[src/rtl/ex_dm_pipe_if.sv]
// EX->DM stage bus: upstream beat handshake, downstream beat handshake, flush.
// slave = the pipeline stage, master = whatever drives EX side and consumes DM side.
interface ex_dm_pipe_if #(
  parameter int DATA_W = 32,
  parameter int RD_W   = 5
);
  logic              flush;
  // EX side
  logic              in_valid;
  logic              in_ready;
  logic [DATA_W-1:0] alu_result_in;
  logic [DATA_W-1:0] write_data_in;
  logic [RD_W-1:0]   rd_in;
  logic              mem_read_in;
  logic              mem_write_in;
  logic              mem_to_reg_in;
  logic              reg_write_in;
  // DM side
  logic              out_valid;
  logic              out_ready;
  logic [DATA_W-1:0] mem_address_out;
  logic [DATA_W-1:0] write_data_out;
  logic [RD_W-1:0]   rd_out;
  logic              mem_read_out;
  logic              mem_write_out;
  logic              mem_to_reg_out;
  logic              reg_write_out;

  modport slave (
    input  flush, in_valid, alu_result_in, write_data_in, rd_in,
           mem_read_in, mem_write_in, mem_to_reg_in, reg_write_in, out_ready,
    output in_ready, out_valid, mem_address_out, write_data_out, rd_out,
           mem_read_out, mem_write_out, mem_to_reg_out, reg_write_out
  );

  modport master (
    output flush, in_valid, alu_result_in, write_data_in, rd_in,
           mem_read_in, mem_write_in, mem_to_reg_in, reg_write_in, out_ready,
    input  in_ready, out_valid, mem_address_out, write_data_out, rd_out,
           mem_read_out, mem_write_out, mem_to_reg_out, reg_write_out
  );
endinterface

[src/rtl/ex_dm_pipe_stage.sv]
// EX->DM pipeline stage: main entry drives DM, skid entry absorbs the beat that
// arrives while DM stalls. in_ready is a flop so it never follows out_ready
// combinationally. Controls are masked on bubbles so a bubble cannot write.
module ex_dm_pipe_stage #(
  parameter int DATA_W    = 32,
  parameter int RD_W      = 5,
  parameter int ZERO_KILL = 1
) (
  input  logic         clk,
  input  logic         reset,
  ex_dm_pipe_if.slave  bus
);

  typedef struct packed {
    logic [DATA_W-1:0] addr;
    logic [DATA_W-1:0] wdata;
    logic [RD_W-1:0]   rd;
    logic              mem_read;
    logic              mem_write;
    logic              mem_to_reg;
    logic              reg_write;
  } beat_t;

  typedef enum logic [1:0] {EMPTY, ONE, TWO} state_t;

  state_t state_q, state_d;
  beat_t  main_q, skid_q, in_beat;
  logic   in_ready_q;
  logic   accept, issue, out_valid;
  logic   load_main_in, load_skid, move_skid;

  assign in_beat = '{addr:       bus.alu_result_in,
                     wdata:      bus.write_data_in,
                     rd:         bus.rd_in,
                     mem_read:   bus.mem_read_in,
                     mem_write:  bus.mem_write_in,
                     mem_to_reg: bus.mem_to_reg_in,
                     reg_write:  bus.reg_write_in};

  assign out_valid = (state_q != EMPTY);
  assign accept    = bus.in_valid & in_ready_q;
  assign issue     = out_valid & bus.out_ready;

  // Next occupancy and which entry loads; flush wins over accept and issue
  always_comb begin
    state_d      = state_q;
    load_main_in = 1'b0;
    load_skid    = 1'b0;
    move_skid    = 1'b0;
    unique case (state_q)
      EMPTY: if (accept) begin
        state_d      = ONE;
        load_main_in = 1'b1;
      end
      ONE: begin
        if (accept && issue) begin
          load_main_in = 1'b1;
        end else if (accept) begin
          state_d   = TWO;
          load_skid = 1'b1;
        end else if (issue) begin
          state_d = EMPTY;
        end
      end
      TWO: if (issue) begin
        state_d   = ONE;
        move_skid = 1'b1;
      end
      default: state_d = EMPTY;
    endcase
    if (bus.flush) begin
      state_d      = EMPTY;
      load_main_in = 1'b0;
      load_skid    = 1'b0;
      move_skid    = 1'b0;
    end
  end

  // State, registered ready and the two storage entries
  always_ff @(posedge clk or posedge reset) begin
    if (reset) begin
      state_q    <= EMPTY;
      in_ready_q <= 1'b1;
      main_q     <= '0;
      skid_q     <= '0;
    end else begin
      state_q    <= state_d;
      in_ready_q <= (state_d != TWO);
      if (load_main_in)   main_q <= in_beat;
      else if (move_skid) main_q <= skid_q;
      if (load_skid)      skid_q <= in_beat;
    end
  end

  assign bus.in_ready        = in_ready_q;
  assign bus.out_valid       = out_valid;
  assign bus.mem_address_out = main_q.addr;
  assign bus.write_data_out  = main_q.wdata;
  assign bus.rd_out          = main_q.rd;
  assign bus.mem_read_out    = out_valid & main_q.mem_read;
  assign bus.mem_write_out   = out_valid & main_q.mem_write;
  assign bus.mem_to_reg_out  = out_valid & main_q.mem_to_reg;
  // Writes to x0 are dropped here so WB never has to special-case them
  assign bus.reg_write_out   = out_valid & main_q.reg_write &
                               ((ZERO_KILL != 0) ? (main_q.rd != '0) : 1'b1);

endmodule

[src/flat_wrapper.sv]
// flat-port wrapper written by rule: the top's interface ports become plain ports
module ex_dm_pipe_stage_flat 
#(
  parameter int DATA_W    = 32,
  parameter int RD_W      = 5,
  parameter int ZERO_KILL = 1
)
  (clk, reset, bus_flush, bus_in_valid, bus_alu_result_in, bus_write_data_in, bus_rd_in, bus_mem_read_in, bus_mem_write_in, bus_mem_to_reg_in, bus_reg_write_in, bus_out_ready, bus_in_ready, bus_out_valid, bus_mem_address_out, bus_write_data_out, bus_rd_out, bus_mem_read_out, bus_mem_write_out, bus_mem_to_reg_out, bus_reg_write_out);
  ex_dm_pipe_if #(.DATA_W(DATA_W), .RD_W(RD_W)) bus_i ();
  input  logic clk;
  input  logic reset;
  input wire logic [$bits(bus_i.flush)-1:0] bus_flush;
  input wire logic [$bits(bus_i.in_valid)-1:0] bus_in_valid;
  input wire logic [$bits(bus_i.alu_result_in)-1:0] bus_alu_result_in;
  input wire logic [$bits(bus_i.write_data_in)-1:0] bus_write_data_in;
  input wire logic [$bits(bus_i.rd_in)-1:0] bus_rd_in;
  input wire logic [$bits(bus_i.mem_read_in)-1:0] bus_mem_read_in;
  input wire logic [$bits(bus_i.mem_write_in)-1:0] bus_mem_write_in;
  input wire logic [$bits(bus_i.mem_to_reg_in)-1:0] bus_mem_to_reg_in;
  input wire logic [$bits(bus_i.reg_write_in)-1:0] bus_reg_write_in;
  input wire logic [$bits(bus_i.out_ready)-1:0] bus_out_ready;
  output wire logic [$bits(bus_i.in_ready)-1:0] bus_in_ready;
  output wire logic [$bits(bus_i.out_valid)-1:0] bus_out_valid;
  output wire logic [$bits(bus_i.mem_address_out)-1:0] bus_mem_address_out;
  output wire logic [$bits(bus_i.write_data_out)-1:0] bus_write_data_out;
  output wire logic [$bits(bus_i.rd_out)-1:0] bus_rd_out;
  output wire logic [$bits(bus_i.mem_read_out)-1:0] bus_mem_read_out;
  output wire logic [$bits(bus_i.mem_write_out)-1:0] bus_mem_write_out;
  output wire logic [$bits(bus_i.mem_to_reg_out)-1:0] bus_mem_to_reg_out;
  output wire logic [$bits(bus_i.reg_write_out)-1:0] bus_reg_write_out;
  assign bus_i.flush = bus_flush;
  assign bus_i.in_valid = bus_in_valid;
  assign bus_i.alu_result_in = bus_alu_result_in;
  assign bus_i.write_data_in = bus_write_data_in;
  assign bus_i.rd_in = bus_rd_in;
  assign bus_i.mem_read_in = bus_mem_read_in;
  assign bus_i.mem_write_in = bus_mem_write_in;
  assign bus_i.mem_to_reg_in = bus_mem_to_reg_in;
  assign bus_i.reg_write_in = bus_reg_write_in;
  assign bus_i.out_ready = bus_out_ready;
  assign bus_in_ready = bus_i.in_ready;
  assign bus_out_valid = bus_i.out_valid;
  assign bus_mem_address_out = bus_i.mem_address_out;
  assign bus_write_data_out = bus_i.write_data_out;
  assign bus_rd_out = bus_i.rd_out;
  assign bus_mem_read_out = bus_i.mem_read_out;
  assign bus_mem_write_out = bus_i.mem_write_out;
  assign bus_mem_to_reg_out = bus_i.mem_to_reg_out;
  assign bus_reg_write_out = bus_i.reg_write_out;
  ex_dm_pipe_stage #(.DATA_W(DATA_W), .RD_W(RD_W), .ZERO_KILL(ZERO_KILL)) u_core (.clk(clk), .reset(reset), .bus(bus_i));
endmodule
[config.mk]
export PLATFORM = asap7
export DESIGN_NAME = ex_dm_pipe_stage_flat
export DESIGN_NICKNAME = d
export VERILOG_FILES = /design/src/rtl/ex_dm_pipe_if.sv /design/src/rtl/ex_dm_pipe_stage.sv /design/src/flat_wrapper.sv
export SDC_FILE = /design/constraint.sdc
export NUM_CORES = 1
export LEC_CHECK = 0
export ABC_AREA = 1
export BUFFER_PORTS_ARGS = -buffer_cell BUFx4_ASAP7_75t_R
export CAP_MARGIN = 20
export CORE_ASPECT_RATIO = 1.5
export CORE_MARGIN = 3
export CORE_UTILIZATION = 55
export CORNER = BC
export CTS_CLUSTER_DIAMETER = 25
export DETAILED_ROUTE_END_ITERATION = 6
export PLACE_DENSITY = 0.79
export SYNTH_ARGS = -nofsm -noshare
export SYNTH_HDL_FRONTEND = slang
export SYNTH_SLANG_ARGS = --single-unit
[constraint.sdc]
# times in ps, capacitances in fF
create_clock -name clk -period 720 [get_ports clk]
set_clock_uncertainty 20 [all_clocks]
set_input_delay 216 -clock clk [delete_from_list [all_inputs] [get_ports clk]]
set_output_delay 216 -clock clk [all_outputs]
set_load 1 [all_outputs]
==> results.py, run 1 <==
metrics = {
    "route": {
        "wirelength_um": 2591,
        "wl_per_cell_um": 2.069,
        "viasPerCell": 6.245,
        "via_count": 7819,
        "drc_errors": 0,
        "first_iter_violations": 111,
        "antenna_left": 0,
        "firstDrtPassIters": 6,
    },
    "cts": {
        "clk_pin_slew_ps": 11,
        "htreeDepth": 4,
        "cts_resized": 0,
        "clock-sinks": 149,
        "clk-insertion-delay-late_ps": 63,
        "cts_hold_buf": 0,
        "cts_setup_buffers": 0,
        "clockBufferDepth": 2,
        "numCtsBuffers": 17,
        "cts_tree": "done",
        "clockRootBuffer": "BUFx4",
    },
    "yosys": {
        "synth_top_cell_by_area": "DFFASRHQNx1",
        "synth_cells": 898,
        "ys_types": 15,
        "synth_area_leaders": "DFFASRHQNx1, NAND2x1, NOR3x1",
        "ys_seq_area_share_pct": 45.84,
        "synth.cell_area_sq_um": 123.2,
        "ys_warn_count": 1,
        "synth.top_cell.area_share_pct": 45.84,
        "synth-seq-cells": 149,
        "syn_area_per_cell_sq_um": 0.1372,
    },
    "floorplan": {
        "rows": 67,
        "core_sq_um": 219.8,
        "io_pins": 153,
        "start_util_pct": 56.06,
        "die_w_um": 18.22,
        "die_h_um": 24.33,
        "die_area_sq_um": 443.3,
    },
    "cells_and_area": {
        "syn2layout_area_growth_pct": 19.65,
        "final_cell_mix": "INVx1, NAND2x1, BUFx4",
        "drive_above_1_share_pct": 18.60,
        "fillers": 1153,
        "diodes": 0,
        "nNetsFinal": 1185,
        "final_common_cell": "INVx1",
    },
    "sta": {
        "slew_viol_final": 0,
        "hold_viol_final": 0,
        "period_minus_slack_ps": 485.6,
        "fin_tns_setup_ps": 0,
        "timing.fmax_ghz": 2.059,
        "setup_viol": 0,
        "slew_headroom_pct": 40.43,
        "finalCritPeriodShare_pct": 67.44,
        "tightest_slew_ps": 190.6,
        "layout_setup_ws_ps": 234.4,
        "rsz0062_at_grt": "false",
    },
    "critical_path": {
        "critical_path.cell_chain": "BUFx4, INVx1, NAND2x1, NOR2x2, BUFx3, AOI21x1, BUFx3, NAND2x1, NAND2x1",
        "critical_path_required_ps": 744,
        "end_kind": "flip-flop",
        "crit_path_start": "bus_flush",
        "cpMaxStageDelayCell": "BUFx3",
        "worstPathArrival_ps": 509,
        "critPathMaxFanout": 49,
        "cpMostUsedCell": "NAND2x1",
        "worstReg2RegStart": "u_core.state_q[1]",
        "start_kind": "input pin",
        "cpPeakStageDelay_ps": 62,
        "crit_type": "in -> reg",
    },
    "grt": {
        "grt_pass1_vias": 7396,
        "grt_max_degree": 74,
        "grt-ovfl-total": 0,
        "gr-usage-all-layers_pct": 7.171,
        "grt_pass1_wl_um": 4029,
    },
    "pwr": {
        "p_per_area_nw_per_um2": 8379,
        "p_leak_uw": 0.06599,
        "vdd_drop_max_v": 0.002245,
    },
    "hold_path": {
        "min_from": "u_core.main_q[0]",
        "hold_path_class": "reg -> reg",
    },
    "placed_design": {
        "port_buffers": 152,
        "dp_slack_ps": 186.6,
        "dp_hpwl_um": 1888,
        "gp_congestion": 0.5648,
    },
    "job": {
        "cap_violations": 0,
    },
    "run_status": {
        "outcome": "finished, final reports clean",
    },
}
## cell type report
type | count | area (sq um) | share of cell area (%)
timing repair buffer | 164 | 17.26 | 11.71
clock inverter | 6 | 0.4666 | 0.3165
tie | 149 | 6.517 | 4.420
tap | 134 | 3.907 | 2.650
clock buffer | 24 | 4.724 | 3.204
sequential | 149 | 56.48 | 38.31
inverter | 159 | 6.998 | 4.747
multi-input combinational | 467 | 51.07 | 34.64
## report_power, final
part	leakage, uW	internal, uW	switching [uW]
sequential	0.0173	443	68.8
clock	0.00479	187	121
combinational	0.0439	198	218
total	0.0660	828	408
## stage by stage
step	util, %	hold slack (ps)	cell area (sq um)	cells	total power [uW]
2_1_floorplan	-	26.42	129.7	1046	850.6
3_3_place_gp	64.42	27.75	141.6	1220	930.6
3_5_place_dp	64.72	27.77	142.2	1222	938.5
4_1_cts	67.08	28.39	147.4	1252	1245
5_1_grt	67.08	30.21	147.4	1252	1279
6_report	67.08	28.35	147.4	1252	1235
## cells in the mapped netlist (all sizes together)
library cell / number
OA21: 1
DFFASRHQN: 149
AOI21: 76
NOR2: 9
NOR3: 74
INV: 159
BUF: 122
OR4: 1
NAND2: 156
AO21: 71
OAI21: 74
AND2: 5
TIEHI: 1
## sequential cells by signal (all words and copies together), names as in the netlist
register / flops
u_core.bus.in_ready: 1
u_core.bus.mem_address_out: 32
u_core.bus.rd_out: 5
u_core.bus.write_data_out: 32
u_core.main_q: 4
u_core.skid_q: 73
u_core.state_q: 2
## kinds of logic (layout without fill, tap and decap cells)
group | count (synthesis) | after routing | share of synthesized area [%]
AND/OR/NAND/NOR | 245 | 245 | 21.78
AO/OA/AOI/OAI | 222 | 222 | 19.32
flip-flops | 149 | 149 | 45.84
other | 1 | 149 | 0.03550
buffers and inverters | 281 | 353 | 13.02
## worst paths after layout
check | end | slack (ps) | depth (start not counted)
max | u_core.bus.mem_address_out[17] | 234 | 9
min | u_core.main_q[0] | 28 | 3
max reg2reg | u_core.bus.mem_address_out[17] | 360 | 7
min reg2reg | u_core.main_q[0] | 28 | 3
max in group asynchronous | u_core.bus.write_data_out[20] | 435 | 4
min in group asynchronous | u_core.bus.mem_address_out[15] | 136 | 2
## worst max-delay path: cells and delay by family
| family | cells | cell delay (ps) |
|---|---|---|
| buffers and inverters | 4 | 138 |
| and+or+nand+nor | 4 | 98 |
| AOI/OAI and AO/OA | 1 | 21 |
## layer usage
| metal | routed length (um) | GRT usage [%] | vias to the layer above |
|---|---|---|---|
| M1 | - | - | 2987 |
| M2 | 851 | 14.33 | 4329 |
| M3 | 1250 | 13.85 | 401 |
| M4 | 313 | 3.696 | 100 |
| M5 | 175 | 3.440 | 2 |
| M6 | 0 | 0 | 0 |
| M7 | 0 | 0 | - |
No activity file was read; power rests on OpenSTA's default activity.
==> run 2, diff against run 1 <==
--- a/config.mk
+++ b/config.mk
@@ -5,7 +5,7 @@
 export SDC_FILE = /design/constraint.sdc
 export NUM_CORES = 1
 export LEC_CHECK = 0
-export ABC_AREA = 1
+export ABC_AREA = 0
 export BUFFER_PORTS_ARGS = -buffer_cell BUFx4_ASAP7_75t_R
 export CAP_MARGIN = 20
 export CORE_ASPECT_RATIO = 1.5
@@ -14,7 +14,7 @@
 export CORNER = BC
 export CTS_CLUSTER_DIAMETER = 25
 export DETAILED_ROUTE_END_ITERATION = 6
-export PLACE_DENSITY = 0.79
+export PLACE_DENSITY = 0.8
 export SYNTH_ARGS = -nofsm -noshare
 export SYNTH_HDL_FRONTEND = slang
 export SYNTH_SLANG_ARGS = --single-unit
==> constraint.sdc (replaced) <==
# times in ps, capacitances in fF
create_clock -name clk -period 480 [get_ports clk]
set_clock_uncertainty 20 [all_clocks]
set_input_delay 144 -clock clk [delete_from_list [all_inputs] [get_ports clk]]
set_output_delay 144 -clock clk [all_outputs]
set_load 1 [all_outputs]
==> run 2 against run 1 <==
Effect of this change: core utilization grew 2.1 points; sequential share of layout area grew 6.3 points; total power grew 17%; clock power grew 46%; register-to-register slack lost 170 ps; via count shrank 13%; first-iteration DRC count grew to 3.4 times the previous value; global-route usage is essentially flat; worst setup slack lost 120 ps; largest cell class unchanged.
==> results.py, run 2 <==
metrics = {
    "cells_and_area": {
        "fillers": 882,
        "nNetsFinal": 954,
        "final_common_cell": "BUFx4",
        "top_register": "u_core.skid_q",
        "largest_reg_flops": 73,
        "final_cell_mix": "BUFx4, DFFASRHQNx1, TIEHIx1",
        "drive_above_1_share_pct": 39.05,
        "diodes": 0,
        "syn2layout_area_growth_pct": 22.54,
    },
    "cts": {
        "numCtsBuffers": 17,
        "clock-sinks": 149,
        "clockRootBuffer": "BUFx4",
        "cts_hold_buf": 0,
        "clk-insertion-delay-late_ps": 62,
        "htreeDepth": 4,
        "clk_pin_slew_ps": 12,
        "cts_resized": 0,
        "cts_setup_buffers": 0,
        "cts_tree": "done",
        "clockBufferDepth": 2,
    },
    "sta": {
        "slew_viol_final": 0,
        "layout_setup_ws_ps": 118.5,
        "tightest_slew_ps": 208.2,
        "period_minus_slack_ps": 361.5,
        "finalCritPeriodShare_pct": 75.30,
        "hold_slack_ps": 28.88,
        "rsz0062_at_grt": "false",
        "setup_viol": 0,
        "fin_tns_setup_ps": 0,
        "slew_headroom_pct": 34.92,
        "timing.fmax_ghz": 2.767,
        "hold_viol_final": 0,
    },
    "yosys": {
        "synthFlopType": "DFFASRHQNx1",
        "synth.most_common_cell": "DFFASRHQNx1",
        "ys_seq_area_share_pct": 54.65,
        "synth.top_cell.area_share_pct": 54.65,
        "synth.cell_area_sq_um": 103.4,
        "ys_warn_count": 1,
        "synth-seq-cells": 149,
        "synth-async-reset-ratio_pct": 100.0,
        "synth_top_cell_by_area": "DFFASRHQNx1",
        "yosys-top-cells-count": "DFFASRHQNx1, BUFx2, INVx1, NOR2x1, OA21x2",
        "ys_types": 27,
        "synth_cells": 654,
        "synth_area_leaders": "DFFASRHQNx1, AO221x2, OA21x2",
        "syn_area_per_cell_sq_um": 0.1580,
    },
    "route": {
        "drt-m2-wl_um": 721,
        "dr_wl_m3_um": 1090,
        "viasPerCell": 6.715,
        "wirelength_um": 2347,
        "wl_per_cell_um": 2.328,
        "antenna_left": 0,
        "drc_errors": 0,
        "via_count": 6769,
        "first_iter_violations": 382,
        "firstDrtPassIters": 5,
        "m4WireLength_um": 346,
    },
    "run_status": {
        "outcome": "finished, final reports clean",
    },
    "grt": {
        "grt_pass1_wl_um": 3583,
        "grt_pass1_vias": 6356,
        "grt-ovfl-total": 0,
        "grt_max_degree": 79,
        "gr-usage-all-layers_pct": 7.164,
    },
    "critical_path": {
        "critical_path_required_ps": 316,
        "worstPathArrival_ps": 197,
        "end_kind": "primary output",
        "start_kind": "flip-flop",
        "r2r-end": "u_core.skid_q[5]",
        "r2r.worst_path.cells": 5,
        "crit_type": "reg -> out",
        "critPathMaxFanout": 6,
        "worstReg2RegStart": "u_core.state_q[1]",
        "r2r_slack_ps": 193,
    },
    "floorplan": {
        "rows": 61,
        "io_pins": 153,
        "core_sq_um": 183.2,
        "die_w_um": 17.19,
        "die_area_sq_um": 391.8,
        "start_util_pct": 56.41,
        "die_h_um": 22.79,
    },
    "hold_path": {
        "hold_path_class": "reg -> reg",
        "min_from": "u_core.skid_q[11]",
        "worstHoldEndpoint": "u_core.skid_q[11]",
        "hold-path-cell-count": 2,
    },
    "placed_design": {
        "dp_slack_ps": 107.0,
        "port_buffers": 152,
        "gp_congestion": 0.5698,
        "dp_hpwl_um": 1696,
    },
    "pwr": {
        "p_per_area_nw_per_um2": 11420,
        "vdd_drop_max_v": 0.006179,
        "p_leak_uw": 0.05680,
    },
    "job": {
        "cap_violations": 0,
    },
}
[run 2: changes by cell type after synthesis, moves of 23 or more]
cell and delta:
OA21x2 +73, AO21x1 -69, NOR3x1 -74, NAND2x1 -83, OAI21x1 -74, AOI21x1 -74, INVx1 -78, AO221x2 +70
BUFx2 -23, NOR2x1 +67
[run 2: how the worst max path moves through the flow]
| stage | startpoint | endpoint | slack (ps) | depth (start not counted) |
|---|---|---|---|---|
| 2_1_floorplan | reset | u_core.bus.in_ready | 120 | 1 |
| 3_3_place_gp | bus_flush | u_core.skid_q[46] | 111 | 6 |
| 3_5_place_dp | bus_flush | u_core.skid_q[44] | 107 | 6 |
| 4_1_cts | u_core.state_q[1] | bus_reg_write_out | 116 | 4 |
| 5_1_grt | u_core.state_q[1] | bus_reg_write_out | 110 | 4 |
| 6_report | u_core.state_q[1] | bus_reg_write_out | 119 | 4 |
[run 2: final cells by class]
type | instances | area [sq um] | share of cell area, %
clock buffer | 27 | 4.928 | 3.891
clock inverter | 2 | 0.1458 | 0.1151
inverter | 81 | 3.587 | 2.832
multi-input combinational | 316 | 34.58 | 27.31
sequential | 149 | 56.48 | 44.60
tap | 122 | 3.558 | 2.809
tie | 149 | 6.517 | 5.146
timing repair buffer | 162 | 16.85 | 13.31
[run 2: cell families (layout without fill, tap and decap cells)]
| kind of cell | Yosys count | count (layout) | share of synthesized area (%) |
|---|---|---|---|
| AO/OA/AOI/OAI | 152 | 152 | 19.16 |
| AND/OR/NAND/NOR | 164 | 164 | 14.29 |
| flip-flops | 149 | 149 | 54.65 |
| buffers and inverters | 188 | 272 | 11.86 |
| other | 1 | 149 | 0.04232 |
[run 2: critical path, cell delays in order, from the launching register on]
cell and delay (ps):
DFFASRHQNx1 56, AND2x2 31, OR3x1 23, INVx1 6, BUFx4 18
[run 2: per-stage QoR]
stage                     util [%]  std cells  area [sq um]  power, uW
after floorplan                  -        802         109.8      918.8
after global placement       66.19        978         121.3      999.7
after detailed placement     66.19        978         121.3       1007
after CTS                    68.96       1007         126.3       1455
after global routing         69.13       1008         126.7       1493
final                        69.13       1008         126.7       1447
[run 2: power breakdown]
part	switching [uW]	total, uW	internal (uW)
Sequential	72.8	634	561
Clock	167	448	281
Combinational	140	365	225
Total	380	1450	1070
[run 2: per-layer routing]
layer / part of all wire, % / vias up / global-route usage, %
M3: 46 / 560 / 13.51
M7: 0 / - / 0
M4: 15 / 110 / 4.346
M6: 0 / 0 / 0
M5: 8.0 / 2 / 3.861
M2: 31 / 3708 / 13.75
M1: - / 2389 / -
==> run 3, diff against run 2 <==
--- a/config.mk
+++ b/config.mk
@@ -10,11 +10,11 @@
 export CAP_MARGIN = 20
 export CORE_ASPECT_RATIO = 1.5
 export CORE_MARGIN = 3
-export CORE_UTILIZATION = 55
+export CORE_UTILIZATION = 51
 export CORNER = BC
 export CTS_CLUSTER_DIAMETER = 25
 export DETAILED_ROUTE_END_ITERATION = 6
-export PLACE_DENSITY = 0.8
+export PLACE_DENSITY = 0.78
 export SYNTH_ARGS = -nofsm -noshare
 export SYNTH_HDL_FRONTEND = slang
 export SYNTH_SLANG_ARGS = --single-unit
==> constraint.sdc (replaced) <==
# times in ps, capacitances in fF
create_clock -name clk -period 320 [get_ports clk]
set_clock_uncertainty 20 [all_clocks]
set_input_delay 96 -clock clk [delete_from_list [all_inputs] [get_ports clk]]
set_output_delay 96 -clock clk [all_outputs]
set_load 1 [all_outputs]
==> run 3 against run 2 <==
Effect of this change: count of clock-buffer cells in the layout down 5; first-iteration DRC count rose by 2.6%; critical path depth unchanged; non-clock buffer count rose by 8; register-to-register slack worse by 140 ps; final cell count grew 1.5%; worst hold slack better by 0.21 ps; core utilization is 4.1 points lower; largest cell class unchanged; largest power group unchanged.
==> results.py, run 3 (synthesis gave the netlist of run 2 again) <==
metrics = {
    "run_status": {
        "outcome": "finished, final reports clean",
    },
    "pwr": {
        "vdd_drop_max_v": 0.005780,
        "p_switching_uw": 597.1,
        "p_clk_share_pct": 31.5,
        "p_seq_share_pct": 43.6,
        "p_per_area_nw_per_um2": 17030,
        "p_sw_share_pct": 27.41,
        "internal_power_uw": 1581,
        "share_comb_of_total_power_pct": 25.0,
        "p_leak_uw": 0.05902,
    },
    "route": {
        "wirelength_um": 2272,
        "viasPerCell": 6.546,
        "m4WireLength_um": 339,
        "via_count": 6697,
        "drc_errors": 0,
        "firstDrtPassIters": 4,
        "dr_wl_m3_um": 1000,
        "antenna_left": 0,
        "first_iter_violations": 392,
        "drt-m2-wl_um": 757,
        "wl_per_cell_um": 2.221,
    },
    "cells_and_area": {
        "drive_above_1_share_pct": 39.80,
        "syn2layout_area_growth_pct": 23.77,
        "top_register": "u_core.skid_q",
        "nNetsFinal": 962,
        "multiInputGateArea_sq_um": 34.58,
        "largest_reg_flops": 73,
        "final_common_cell": "BUFx4",
        "fillers": 1015,
        "area.sequential_sq_um": 56.48,
        "diodes": 0,
        "final_cell_mix": "BUFx4, DFFASRHQNx1, TIEHIx1",
        "final_cells": 1023,
    },
    "placed_design": {
        "gp_congestion": 0.5311,
        "dp_slack_ps": 25.26,
        "port_buffers": 152,
        "dp_hpwl_um": 1653,
        "placedCellCount": 988,
    },
    "sta": {
        "hold_viol_final": 0,
        "setup_viol": 0,
        "timing.fmax_ghz": 3.238,
        "fin_tns_setup_ps": 0,
        "slew_viol_final": 0,
        "finalCritPeriodShare_pct": 96.52,
        "rsz0062_at_grt": "false",
        "layout_setup_ws_ps": 11.15,
        "period_minus_slack_ps": 308.9,
        "tightest_slew_ps": 112.4,
        "slew_headroom_pct": 64.86,
    },
    "grt": {
        "grt_max_degree": 76,
        "grt_pass1_wl_um": 3478,
        "grt-ovfl-total": 0,
        "gr-usage-all-layers_pct": 6.674,
        "grt_pass1_vias": 6169,
    },
    "cts": {
        "clockBufferDepth": 2,
        "clk-insertion-delay-late_ps": 63,
        "htreeDepth": 4,
        "clk_pin_slew_ps": 12,
        "clock-sinks": 149,
        "clockRootBuffer": "BUFx4",
        "cts_hold_buf": 0,
        "cts_tree": "done",
        "numCtsBuffers": 17,
    },
    "critical_path": {
        "cpPeakStageDelay_ps": 53,
        "start_kind": "flip-flop",
        "critical_path_required_ps": 204,
        "crit_type": "reg -> out",
        "critPathMaxFanout": 5,
        "worstPathArrival_ps": 193,
        "cpMaxStageDelayCell": "DFFASRHQNx1",
        "critical_path.cell_chain": "AND2x2, OR3x1, INVx1, BUFx4",
        "end_kind": "primary output",
    },
    "floorplan": {
        "io_pins": 153,
        "die_w_um": 17.62,
        "die_area_sq_um": 413.0,
        "die_h_um": 23.44,
        "core_sq_um": 196.6,
        "start_util_pct": 52.58,
        "rows": 63,
    },
    "job": {
        "cap_violations": 0,
    },
    "hold_path": {
        "hold_path_class": "reg -> reg",
    },
}
## run 3: changes by cell type in the layout (fill, tap and decap cells not counted)
cell / change
BUFx12: +1
BUFx16f: -1
BUFx2: -3
BUFx24: +1
BUFx3: +5
BUFx6f: +3
BUFx8: -3
INVx3: +3
INVx4: +4
INVx5: +1
## run 3: cell type report
cell class	count	area share (%)
Multi-Input combinational cell	316	27.03
Sequential cell	149	44.15
Tap cell	126	2.872
Inverter	81	2.804
Clock inverter	10	0.6382
Clock buffer	22	3.453
Tie cell	149	5.095
Timing Repair Buffer	170	13.95
## run 3: metal layers
metal  GRT usage (%)  up-vias  share of wire, %
M6                 0        0                 0
M3             11.55      457                44
M7                 0        -                 0
M2             13.71     3725                33
M5             3.695        2               7.7
M4             4.338      105                15
M1                 -     2408                 -
## run 3: final timing paths
| path | from | to | slack, ps | cells past startpoint |
|---|---|---|---|---|
| setup / recovery | u_core.state_q[1] | bus_reg_write_out | 11 | 4 |
| hold / removal | u_core.skid_q[14] | u_core.skid_q[14] | 29 | 2 |
| setup reg to reg | u_core.state_q[1] | u_core.skid_q[51] | 55 | 6 |
| hold reg to reg | u_core.skid_q[14] | u_core.skid_q[14] | 29 | 2 |
| max in group asynchronous | reset | u_core.skid_q[20] | 168 | 3 |
| min in group asynchronous | reset | u_core.bus.write_data_out[1] | 33 | 2 |
## run 3: critical path: cells and delay by family, from the launching register on
family | cells | cell delay [ps]
buf+inv | 2 | 24
flops | 1 | 53
simple gates | 2 | 52
## run 3: metrics by stage
step                hold WS [ps]  area, sq um  util [%]  power (uW)
global route               28.01        127.9     65.08        2249
finish                     29.09        127.9     65.08        2178
detailed placement         28.06        122.4     62.28        1509
floorplan                  26.14        109.8         -        1378
global placement           28.01        122.4     62.28        1502
CTS                        28.50        127.7     64.95        2193
## run 3: what timing repair did
item | CTS | global route
setup buffers | 0 | 3
endpoints found under the setup margin | 0 | 1
gates resized for setup | 0 | 0
## run 3: power by group through the flow
| stage | logic (uW) | registers (uW) | clock network, uW |
|---|---|---|---|
| finish | 544 | 949 | 685 |
| global route | 574 | 957 | 718 |
| CTS | 550 | 949 | 694 |
| detailed placement | 548 | 961 | 0 |
| global placement | 542 | 960 | 0 |
| floorplan | 425 | 954 | 0 |
